**src/rtl/nor_result_scoreboard.sv**
```systemverilog
// Per-cycle checker for a 2-input NOR stage: counts samples, mismatches and the
// longest mismatch run over an N_SAMPLES window, and latches the first bad index.
module nor_result_scoreboard #(
  parameter int CNT_W     = 16,
  parameter int N_SAMPLES = 200
) (
  input  logic             clk,
  input  logic             reset,
  input  logic             start,
  input  logic             abort,
  input  logic             out_ref,
  input  logic             out_dut,
  output logic             busy,
  output logic             done,
  output logic             pass,
  output logic             mismatch,
  output logic [CNT_W-1:0] sample_count,
  output logic [CNT_W-1:0] err_count,
  output logic [CNT_W-1:0] max_run,
  output logic [CNT_W-1:0] first_err_idx,
  output logic             first_err_valid
);

  localparam logic [1:0]       ST_IDLE  = 2'd0;
  localparam logic [1:0]       ST_RUN   = 2'd1;
  localparam logic [1:0]       ST_DONE  = 2'd2;
  localparam logic [CNT_W-1:0] LAST_CNT = CNT_W'(N_SAMPLES);

  logic [1:0]       state;
  logic [CNT_W-1:0] run_len;
  logic             miss_p0;
  logic [CNT_W-1:0] cnt_next_p0;
  logic [CNT_W-1:0] err_next_p0;
  logic [CNT_W-1:0] run_next_p0;

  function automatic logic [CNT_W-1:0] umax(input logic [CNT_W-1:0] a,
                                            input logic [CNT_W-1:0] b);
    return (a > b) ? a : b;
  endfunction

  // p0: compare the incoming pair and form next counter values
  always_comb begin
    miss_p0     = out_ref ^ out_dut;
    cnt_next_p0 = sample_count + CNT_W'(1);
    err_next_p0 = err_count + CNT_W'(miss_p0);
    run_next_p0 = miss_p0 ? (run_len + CNT_W'(1)) : '0;
  end

  // p1: registered state and statistics
  always_ff @(posedge clk) begin
    if (reset) begin
      state           <= ST_IDLE;
      busy            <= 1'b0;
      done            <= 1'b0;
      pass            <= 1'b0;
      mismatch        <= 1'b0;
      first_err_valid <= 1'b0;
      sample_count    <= '0;
      err_count       <= '0;
      max_run         <= '0;
      first_err_idx   <= '0;
      run_len         <= '0;
    end else begin
      case (state)
        ST_RUN: begin
          if (abort) begin
            // Abort drops this edge's sample and leaves counts readable in IDLE
            state    <= ST_IDLE;
            busy     <= 1'b0;
            mismatch <= 1'b0;
          end else begin
            sample_count <= cnt_next_p0;
            err_count    <= err_next_p0;
            run_len      <= run_next_p0;
            max_run      <= umax(max_run, run_next_p0);
            mismatch     <= miss_p0;
            if (miss_p0 && !first_err_valid) begin
              first_err_idx   <= sample_count;
              first_err_valid <= 1'b1;
            end
            if (cnt_next_p0 == LAST_CNT) begin
              state <= ST_DONE;
              busy  <= 1'b0;
              done  <= 1'b1;
              pass  <= (err_next_p0 == '0);
            end
          end
        end
        default: begin
          mismatch <= 1'b0;
          if (start) begin
            state           <= ST_RUN;
            busy            <= 1'b1;
            done            <= 1'b0;
            pass            <= 1'b0;
            first_err_valid <= 1'b0;
            sample_count    <= '0;
            err_count       <= '0;
            max_run         <= '0;
            first_err_idx   <= '0;
            run_len         <= '0;
          end
        end
      endcase
    end
  end

endmodule

```
**config.mk**
```make
export PLATFORM = asap7
export DESIGN_NAME = nor_result_scoreboard
export DESIGN_NICKNAME = d
export VERILOG_FILES = /design/src/rtl/nor_result_scoreboard.sv
export SDC_FILE = /design/constraint.sdc
export NUM_CORES = 1
export LEC_CHECK = 0
export BUFFER_PORTS_ARGS = -buffer_cell BUFx2_ASAP7_75t_R
export CORE_UTILIZATION = 45
export CORNER = BC
export DETAILED_ROUTE_END_ITERATION = 8
export MAX_ROUTING_LAYER = M5
export PLACE_DENSITY = 0.65
export SETUP_SLACK_MARGIN = 20.0
export SYNTH_ARGS = -nofsm -noshare
export SYNTH_HDL_FRONTEND = slang
export SYNTH_SLANG_ARGS = --single-unit
```
**constraint.sdc**
```tcl
# times in ps, capacitances in fF
create_clock -name clk -period 530 [get_ports clk]
set_input_delay 26.5 -clock clk [delete_from_list [all_inputs] [get_ports clk]]
set_output_delay 26.5 -clock clk [all_outputs]
set_load 5 [all_outputs]
```
Word level (Yosys, flattened, before mapping)
Index checks and enable logic that the tools add are counted.
{ "word_totals": {"regBits": 87, "out_inout_bits": 69, "wordCells": 66} }
{ "classes": {"addsub": 3, "n_lt_le_gt_ge": 1, "eq_ne": 7, "mux": 32, "n_bitwise": 2, "reduce_logical": 10} }
{ "ops": {"columns": ["cell", "n"], "rows": [
  ["$mux W16", 14],
  ["$add A16 B1 Y16 const B", 2],
  ["$add A16 B1 Y16", 1],
  ["$eq A16 B8 Y1 const B", 1],
  ["$gt A16 B16 Y1", 1],
  ["$logic_not A16 Y1", 1],
  ["$mux W1", 14],
  ["$reduce_and A3 Y1", 3],
  ["$mux W2", 4],
  ["$ne A2 B2 Y1 const B", 4],
  ["$reduce_and A2 Y1", 2],
  ["$ne A3 B3 Y1 const B", 1],
  ["$reduce_or A3 Y1", 1],
  ["$eq A2 B1 Y1 const B", 1],
  ["$reduce_bool A2 Y1", 1],
  ["$logic_and A1 B1 Y1", 1],
  ["$logic_not A1 Y1", 1],
  ["$not A1 Y1", 1],
  ["$xor A1 B1 Y1", 1]
]} }

Longest topological paths before layout
Gate-level depths: netlist of run 1.
{ "logic_depth": {"ltp_word": 6, "mapped_depth": 13, "ltp_nobuf": 9} }

Least setup slack after synthesis of run 1
No wires, ideal clock.
{ "synth_path": {"path_kind": "register to register", "from": "register run_len[4]", "to": "register max_run[9]", "setup_ps": 15.1, "t_arrival_ps": 332.1, "required_time_ps": 514.9, "slack_ps": 182.8, "path_stages_with_launch": 14, "path_buffers": 4, "synth_period_minus_slack_ps": 347.2, "path_cell_list": "DFFHQNx1 BUFx6f OR5x1 BUFx6f OR3x1 BUFx6f OR5x1 NAND2x1 XNOR2x2 OR5x1 AO21x2 OAI21x1 BUFx3 AO31x2"} }
{ "synth_between": {"elab_chain_cells": 5} }
{ "synth_lines": {"columns": ["element", "line", "rtl"], "rows": [
  ["start: declaration", "30", "logic [CNT_W-1:0] run_len;"],
  ["start signal: assignment", "74", "run_len <= run_next_p0;"],
  ["$add A16 B1 Y16 (*)", "46", "run_next_p0 = miss_p0 ? (run_len + CNT_W'(1)) : '0;"],
  ["$mux W16 (*)", "46", null],
  ["$gt A16 B16 Y1 or $mux W16 (tied branches)", "38", "return (a > b) ? a : b;"],
  ["$ne A2 B2 Y1 (no source line) or $mux W16 (tied branches)", null, null],
  ["$reduce_and A3 Y1 (no source line) or $mux W16 (tied branches)", null, null],
  ["end signal: assignment", "75", "max_run <= umax(max_run, run_next_p0);"],
  ["end: declaration", "19", "output logic [CNT_W-1:0] max_run,"]
]} }
Mark *: on every way between the ends. The rest lies on a longest branch, timed or not. The select of a mux whose other input is x is not followed.
A chain may end at the register's enable or synchronous reset.

Final worst setup path of run 1
{ "layout_path": {"from": "register run_len[4]", "to": "register max_run[1]"} }
{ "layout_between": {"elab_chain_cells": 5} }
{ "layout_lines": {"columns": ["element", "line"], "rows": [
  ["$add A16 B1 Y16", "46"],
  ["$mux W16", "46"],
  ["$gt A16 B16 Y1", "38"],
  ["$ne A2 B2 Y1 (no source line)", null],
  ["$reduce_and A3 Y1 (no source line)", null]
]} }
Every way passes these cells.

==> run summary, run 1 <==
Antenna Nets Post-Route: 0
final routed DRC violation total: 0
number of nets in the final layout: 738
root cell of the clock tree: BUFx4
maximum clock frequency: 2526 MHz
capturing element type of the critical path: flip-flop
Reg clk slew, reported paths: 21 ps
reg-to-reg critical path startpoint: run_len[4]$_SDFFE_PP0P_
Synth Net Count: 706
most frequent cell after synthesis: INVx1
Hold Crit Depth: 4
switching portion of total power: 27.38%
count of pins on the block boundary: 75
first-pass GRT wire length: 2973 um
clock tree from TritonCTS: built
transition time of the tightest slew-check pin: 156.9 ps
data arrival time at the worst-slack endpoint: 436 ps
ANT cells: 0
accumulated negative setup slack: 0 ps
# rows: 49
Resized Gates After CTS: 0
count of buffers inserted at the top-level ports: 74
total wire length: 1894 um
PwrDens: 6063 nW/um^2
Starting Density: 46.22%
post-synth design cell area: 82.22 um^2
Int Pwr: 390.2 uW
final-layout fill cell count: 953
post-route clock period utilization: 74.70%
largest fanout on the critical path: 16
gpl congestion: 0.6293
share of post-route cells with drive strength above 1: 32.97%
Post-Place Cell Area: 86.17 um^2
part of the power in the clock network: 37.8%
pin count of the biggest net entering global routing: 50
count of routing violations after the opening detailed-route iteration: 200
endpoint of the worst hold path: state[1]$_SDFFE_PP0P_
setup slack at placement: 137.0 ps
minimum clock period: 395.9 ps
source of the worst hold timing path: start
share of the core filled with cells: 49.82%
Design Power: 537.4 uW
slew margin rel.: 50.96%
vias in the first global route: 5966
number of different library cells in the post-synthesis netlist: 41
cells taking the most area after synthesis: DFFHQNx1 31%, AO21x1 6.5%, OR3x1 6.2%
total of endpoints with negative setup slack in the final report: 0
most common library cells after synthesis: 90 x INVx1, 86 x DFFHQNx1, 61 x AO21x1
end of the worst register-to-register path: max_run[1]$_SDFFE_PP0P_
top-area cell type share of the netlist area: 30.50%
worst clock skew on the final layout: 3.245 ps
Lkg Pwr: 57.63 nW
Die W: 15.52 um
number of hold violations in the final report: 0
detailed-route via count: 6492
design area: 88.63 um^2
placed wire-length estimate after detailed placement: 1299 um
TritonRoute pass-1 iters: 4
global-route congestion overflow total: 0
Post-synth top flop: DFFHQNx1
Seq/Total Area, Yosys: 30.50%
full die area: 240.7 um^2
worst slack on hold paths: 8.597 ps
data required time at the worst endpoint: 570 ps
run status: finished, final reports clean
non-filler cells in the finished layout: 835
Warnings, synthesis: 1
post-detailed-route wirelength per cell: 2.268 um
reg2reg path depth: 9
post-CTS setup buffers: 0
growth of design area from synthesis to finish: 7.802%
CP startpoint kind: flip-flop
max capacitance violation total: 0
largest area contributor in the synthesized netlist: DFFHQNx1
CP Class: flip-flop to flip-flop
CTS buffer count: 9
setup slack after layout: 134.1 ps
Synth Instances: 700
Sequential Power Share: 47.6%
launching element of the worst setup path: run_len[4]$_SDFFE_PP0P_
DIE HEIGHT: 15.52 um
part of the total power dissipated in combinational logic: 14.6%
switching power summed over all nets: 147.2 uW
share of async-settable or async-resettable flops after synthesis: 0%
mean post-synth cell area: 0.1175 um^2
count of H-tree levels built during CTS: 3
area of the placeable core: 177.9 um^2
maximum ir drop on the vdd rail: 2051 uV
unrepaired setup endpoints after global routing: no
Max Root-Sink Buffers: 2
worst setup slack for register-to-register paths: 134 ps
worst min-delay path class: input pin to flip-flop
Max Transition Viols Final: 0
register bit count reported by yosys: 86
hold-fix buffer count after cts: 1
Clk Latency, worst-skew pair: 50 ps
detail-routed via count per cell: 7.775
Cell Count Post-Placement: 818
clock sink total: 86
Tot GR Track Use: 12.22%
critical path, stage by stage (launching register included):
cell	delay [ps]
DFFHQNx1	59
OR5x1	64
OR3x1	47
OR5x1	42
NAND2x1	19
XNOR2x2	29
OR5x1	29
AO21x2	31
OAI21x1	30
AO221x1	31
routing by layer:
metal  wire (um)  track usage (%)  up-vias
M1             -                -     2517
M2           770            22.46     3520
M3           906            18.43      389
M4           156            1.786       66
M5            60            3.003        0
M6             0                -        0
M7             0                -        -
sequential cells by signal, summed over array words and instances, names as in the netlist:
| name | cells |
|---|---|
| max_run | 16 |
| mismatch | 1 |
| run_len | 16 |
| first_err_valid | 1 |
| state | 2 |
| done | 1 |
| err_count | 16 |
| pass | 1 |
| first_err_idx | 16 |
| sample_count | 16 |
worst max path at each step:
stage | endpoint | slack, ps | cells after the start
6_report | max_run[1]$_SDFFE_PP0P_ | 134 | 9
5_1_grt | max_run[1]$_SDFFE_PP0P_ | 125 | 9
3_5_place_dp | max_run[1]$_SDFFE_PP0P_ | 137 | 9
3_3_place_gp | max_run[1]$_SDFFE_PP0P_ | 141 | 9
4_1_cts | max_run[1]$_SDFFE_PP0P_ | 139 | 9
2_1_floorplan | max_run[9]$_SDFFE_PP0P_ | 183 | 13
layout by cell type (no fill, tap or decap), types with 6 or more instances in the layout:
cell type  netlist  final
INVx1           90     90
DFFHQNx1        86     86
BUFx2           49     76
AO21x1          61     61
OR3x1           58     58
NOR2x1          56     56
OA21x2          47     47
OA211x2         28     28
AND3x1          23     23
AND2x2          21     21
OAI21x1         19     19
OR4x1           16     16
OR2x2           15     15
NAND2x1         13     13
AOI21x1         13     13
AO32x1          12     12
AO21x2          11     11
AND4x1           9      9
BUFx4            0      9
OAI22x1          8      8
AO221x1          8      8
XNOR2x2          7      7
OR5x1            6      6
final cells by class:
type | count | area, um^2 | share of cell area (%)
multi-input cells | 467 | 48.64 | 54.88
flip-flops and latches | 86 | 25.08 | 28.29
repair buffers | 78 | 5.730 | 6.465
inverters | 90 | 3.937 | 4.442
well taps | 98 | 2.858 | 3.224
clock buffers | 14 | 2.216 | 2.500
clock inverters | 2 | 0.1750 | 0.1974
cells by family after synthesis:
group	count (synthesis)	synth area share, %
AND/OR/NAND/NOR	229	25.63
AO/OA/AOI/OAI	228	31.62
flip-flops	86	30.50
XOR/XNOR	9	1.756
buffers and inverters	147	10.34
adder cells (fa/ha/maj)	1	0.1596
power groups by stage:
stage	Combinational (mW)	Clock [mW]	Sequential (mW)
2_1_floorplan	0.0716	0	0.263
3_3_place_gp	0.0775	0	0.265
3_5_place_dp	0.0779	0	0.265
4_1_cts	0.0783	0.205	0.256
5_1_grt	0.0818	0.212	0.256
6_report	0.0786	0.203	0.256
Note: power is estimated with default switching activity, not from simulation.
==> inputs of run 2 (changes only) <==
==> constraint.sdc (replaced) <==
# times in ps, capacitances in fF
create_clock -name clk -period 380 [get_ports clk]
set_input_delay 19 -clock clk [delete_from_list [all_inputs] [get_ports clk]]
set_output_delay 19 -clock clk [all_outputs]
set_load 5 [all_outputs]
==> run 2 against run 1 <==
  * Cell area rose by 1.3%
  * Non-clock buffer count rose by 11
  * Sequential share of layout area fell by 0.36 points
==> run summary, run 2 (synthesis results as in run 1) <==
count of routing violations after the opening detailed-route iteration: 161
run status: finished, final reports clean
highest-count cells in the layout ignoring fill and taps: 90 x INVx1, 85 x DFFHQNx1, 77 x BUFx2
count of pins on the block boundary: 75
clock tree from TritonCTS: built
commonest non-fill, non-tap cell in the layout: INVx1
PwrDens: 8069 nW/um^2
TritonRoute pass-1 iters: 4
Lkg Pwr: 58.73 nW
unrepaired setup endpoints after global routing: no
area of the placeable core: 177.9 um^2
maximum clock frequency: 2874 MHz
CP Class: flip-flop to flip-flop
worst clock skew on the final layout: 3.923 ps
switching portion of total power: 28.39%
part of the power in the clock network: 35.2%
worst min-delay path class: input pin to flip-flop
Tot GR Track Use: 11.96%
share of post-route cells with drive strength above 1: 34.18%
Die W: 15.52 um
gpl congestion: 0.6557
Max Root-Sink Buffers: 2
Int Pwr: 519.0 uW
switching power summed over all nets: 205.8 uW
clock sink total: 86
transition time of the tightest slew-check pin: 153.9 ps
detail-routed via count per cell: 7.717
Reg clk slew, reported paths: 21 ps
data arrival time at the worst-slack endpoint: 395 ps
capturing element type of the critical path: flip-flop
accumulated negative setup slack: 0 ps
first-pass GRT wire length: 2900 um
Antenna Nets Post-Route: 0
Cell Count Post-Placement: 828
Max Transition Viols Final: 0
full die area: 240.7 um^2
detailed-route via count: 6536
CP startpoint kind: flip-flop
slew margin rel.: 51.92%
# rows: 49
data required time at the worst endpoint: 427 ps
minimum clock period: 347.9 ps
growth of design area from synthesis to finish: 9.256%
Clk Latency, worst-skew pair: 49 ps
count of buffers inserted at the top-level ports: 74
non-filler cells in the finished layout: 847
part of the total power dissipated in combinational logic: 15.6%
post-detailed-route wirelength per cell: 2.217 um
ANT cells: 0
Starting Density: 46.22%
post-CTS setup buffers: 0
number of hold violations in the final report: 0
count of H-tree levels built during CTS: 3
vias in the first global route: 5948
maximum ir drop on the vdd rail: 2395 uV
total of endpoints with negative setup slack in the final report: 0
root cell of the clock tree: BUFx4
final routed DRC violation total: 0
Sequential Power Share: 49.2%
CTS buffer count: 9
total wire length: 1878 um
pin count of the biggest net entering global routing: 27
placed wire-length estimate after detailed placement: 1318 um
largest fanout on the critical path: 17
post-route clock period utilization: 91.56%
number of nets in the final layout: 750
DIE HEIGHT: 15.52 um
global-route congestion overflow total: 0
max capacitance violation total: 0
[run 2: cell types whose count changed in the layout (fill, tap and decap cells not counted), sizes merged]
cell and delta:
BUF +11, INV -1, CKINVDC +1, OAI21 +1
[run 2: worst paths after layout]
kind | startpoint | to | slack (ps) | cells past startpoint
worst max register to register | run_len[0]$_SDFFE_PP0P_ | max_run[8]$_SDFFE_PP0P_ | 32 | 9
worst min register to register | run_len[5]$_SDFFE_PP0P_ | run_len[5]$_SDFFE_PP0P_ | 42 | 1
worst max-delay path | run_len[0]$_SDFFE_PP0P_ | max_run[8]$_SDFFE_PP0P_ | 32 | 9
worst min-delay path | abort | sample_count[3]$_SDFFE_PP0P_ | 7 | 4
[run 2: final cells by class]
cell class	instances	area, um^2
fill	927	88.06
timing repair buffer	89	6.736
clock buffer	14	1.895
inverter	90	3.937
sequential	86	25.09
multi-input combinational	468	48.89
tap	98	2.858
clock inverter	2	0.4228
[run 2: critical path: stages (launching register included)]
cell and delay (ps):
DFFHQNx2 55, OR5x1 40, OR3x1 40, OR5x1 42, NAND2x1 19, XNOR2x2 29, OR5x1 29, AO21x2 33
OA211x2 36, AO21x2 18
[run 2: power by group through the flow]
stage	combinational, mW	clock, mW	sequential [mW]
after detailed placement	0.110	0	0.370
after CTS	0.111	0.259	0.356
after global routing	0.117	0.268	0.357
after global placement	0.110	0	0.370
final	0.113	0.255	0.357
after floorplan	0.0998	0	0.367
[run 2: per-stage QoR]
stage                     area (um^2)  setup slack [ps]  hold slack [ps]  power (mW)  util [%]
after global routing            89.83             25.38            5.282      0.7425     50.50
after global placement          87.10             24.20            41.99      0.4798     48.96
after detailed placement        87.10             19.55            41.13      0.4805     48.96
final                           89.83             32.07            7.147      0.7248     50.50
after floorplan                 82.22             32.77            28.10      0.4668         -
after CTS                       89.56             23.88            5.312      0.7270     50.35
[run 2: routing by layer]
metal / track usage [%] / part of all wire, % / up-vias / wire length [um]
M4: 2.013 / 7.9 / 62 / 148
M1: - / - / 2542 / -
M6: - / 0 / 0 / 0
M3: 18.08 / 48 / 423 / 909
M7: - / 0 / - / 0
M5: 2.969 / 3.1 / 0 / 59
M2: 21.65 / 40 / 3509 / 760
[run 2: repair_timing]
item | CTS | global route
hold buffers | 2 | 0
gates resized for setup | 0 | 2
hold endpoints to repair | 1 | 0
setup endpoints to repair | 0 | 11
==> inputs of run 3 (changes only) <==
--- a/config.mk
+++ b/config.mk
@@ -6,11 +6,12 @@
 export NUM_CORES = 1
 export LEC_CHECK = 0
 export BUFFER_PORTS_ARGS = -buffer_cell BUFx2_ASAP7_75t_R
-export CORE_UTILIZATION = 45
+export CORE_UTILIZATION = 40
 export CORNER = BC
 export DETAILED_ROUTE_END_ITERATION = 8
+export GPL_TIMING_DRIVEN = 0
 export MAX_ROUTING_LAYER = M5
-export PLACE_DENSITY = 0.65
+export PLACE_DENSITY = 0.72
 export SETUP_SLACK_MARGIN = 20.0
 export SYNTH_ARGS = -nofsm -noshare
 export SYNTH_HDL_FRONTEND = slang
==> run 3 against run 2 <==
  * Non-clock buffer count grew 65
  * Clock power grew 6%
  * Cell area grew 5.9%
  * Routed wire length grew 6.5%
  * Clock-buffer cell count shrank 2
  * Global-route usage shrank 0.29 points
  * Sequential cell count is the same
  * Sequential share of layout area shrank 1.6 points
  * Via count grew 4.9%
  * Total power grew 5.0%
  * Critical path type unchanged
==> run summary, run 3 (synthesis results as in run 1) <==
accumulated negative setup slack: 0 ps
slowest stage cell on the critical path: DFFHQNx1
data arrival time at the worst-slack endpoint: 403 ps
post-route clock period utilization: 94.82%
detailed-route via count: 6856
root cell of the clock tree: BUFx4
count of routing violations after the opening detailed-route iteration: 198
share of post-route cells with drive strength above 1: 39.24%
final routed DRC violation total: 0
global-route congestion overflow total: 0
setup slack at placement: 5.704 ps
Starting Density: 40.92%
Antenna Nets Post-Route: 0
Die W: 16.34 um
transition time of the tightest slew-check pin: 57.78 ps
# rows: 52
capturing element type of the critical path: flip-flop
max capacitance violation total: 0
post-detailed-route wirelength per cell: 2.182 um
count of buffers inserted at the top-level ports: 73
PwrDens: 7996 nW/um^2
CP Class: flip-flop to flip-flop
DIE HEIGHT: 16.34 um
largest fanout on the critical path: 6
slew margin rel.: 81.94%
highest-count cells in the layout ignoring fill and taps: 124 x BUFx2, 90 x INVx1, 86 x DFFHQNx1
growth of design area from synthesis to finish: 15.73%
maximum clock frequency: 2775 MHz
data required time at the worst endpoint: 422 ps
ANT cells: 0
clock tree from TritonCTS: built
Reg clk slew, reported paths: 21 ps
first-pass GRT wire length: 3025 um
worst min-delay path class: input pin to flip-flop
cells traversed along the worst timing path: BUFx6f > OR5x1 > BUFx6f > OR3x1 > BUFx6f > OR5x1 > NAND2x1 > XNOR2x2 > OR5x1 > AO21x2 > OAI21x1 > BUFx3 > AO21x2
placed wire-length estimate after detailed placement: 1430 um
count of pins on the block boundary: 75
TritonRoute pass-1 iters: 4
worst clock skew on the final layout: 3.538 ps
number of hold violations in the final report: 0
Clk Latency, worst-skew pair: 51 ps
gpl congestion: 0.6477
area of the placeable core: 200.9 um^2
Max Transition Viols Final: 0
Lkg Pwr: 65.46 nW
delay of the slowest critical-path stage: 40 ps
CTS buffer count: 9
detail-routed via count per cell: 7.477
total of endpoints with negative setup slack in the final report: 0
Max Root-Sink Buffers: 2
clock sink total: 86
vias in the first global route: 5977
CP startpoint kind: flip-flop
unrepaired setup endpoints after global routing: yes
Tot GR Track Use: 11.66%
setup slack after layout: 19.70 ps
pin count of the biggest net entering global routing: 16
Worst Path Buf+Inv: 4
number of nets in the final layout: 814
maximum ir drop on the vdd rail: 2459 uV
total wire length: 2001 um
minimum clock period: 360.3 ps
family with the most delay on the worst path: simple AND/OR/NAND/NOR gates
commonest non-fill, non-tap cell in the layout: BUFx2
count of H-tree levels built during CTS: 3
full die area: 266.9 um^2
run status: finished, final reports clean
[run 3: through the flow]
stage	utilization, %	instances	hold WS (ps)	total power [mW]	area, um^2
final	47.36	917	6.326	0.7608	95.15
after global routing	47.36	917	3.221	0.7774	95.15
after CTS	46.46	899	0.3256	0.7542	93.34
after detailed placement	45.08	877	42.05	0.4922	90.57
after global placement	45.08	877	42.04	0.4919	90.57
after floorplan	-	700	28.10	0.4668	82.22
[run 3: report_power, final]
part	switching (mW)	leakage [nW]	internal [mW]	total, mW
clock	0.135	1.91	0.135	0.270
sequential	0.00688	14.2	0.347	0.354
combinational	0.0802	49.4	0.0568	0.137
total	0.222	65.5	0.539	0.761
[run 3: layout make-up]
type	count	area, um^2
timing repair buffer	97	7.611
sequential	86	25.08
tap	104	3.033
multi-input combinational	467	48.64
clock buffer	12	1.823
clock inverter	4	0.3937
buffer	57	4.636
inverter	90	3.937
fill	1097	105.8
[run 3: final timing paths]
check | from | to | slack, ps | cells after the start
worst max-delay path | run_len[4]$_SDFFE_PP0P_ | max_run[10]$_SDFFE_PP0P_ | 20 | 13
worst min-delay path | abort | sample_count[3]$_SDFFE_PP0P_ | 6 | 4
worst max register to register | run_len[4]$_SDFFE_PP0P_ | max_run[10]$_SDFFE_PP0P_ | 20 | 13
worst min register to register | run_len[14]$_SDFFE_PP0P_ | run_len[14]$_SDFFE_PP0P_ | 43 | 1
[run 3: layer usage]
metal,wire (um),GRT usage (%)
M6,0,-
M7,0,-
M4,179,1.704
M3,956,17.59
M5,54,2.585
M2,809,21.68
[run 3: worst min-delay path: cells and delay by family]
kind,cells,cell delay [ps]
AO/OA/AOI/OAI,2,20
AND/OR/NAND/NOR,1,12
buffers and inverters,1,16
[run 3: timing repair]
action                     4_1_cts  5_1_grt
pin swaps                        1       11
setup endpoints to repair       11       14
gates resized for setup          3        3
hold buffers                     2        1
setup buffers                    3       16
hold endpoints to repair         1        1
gates cloned                     1        1
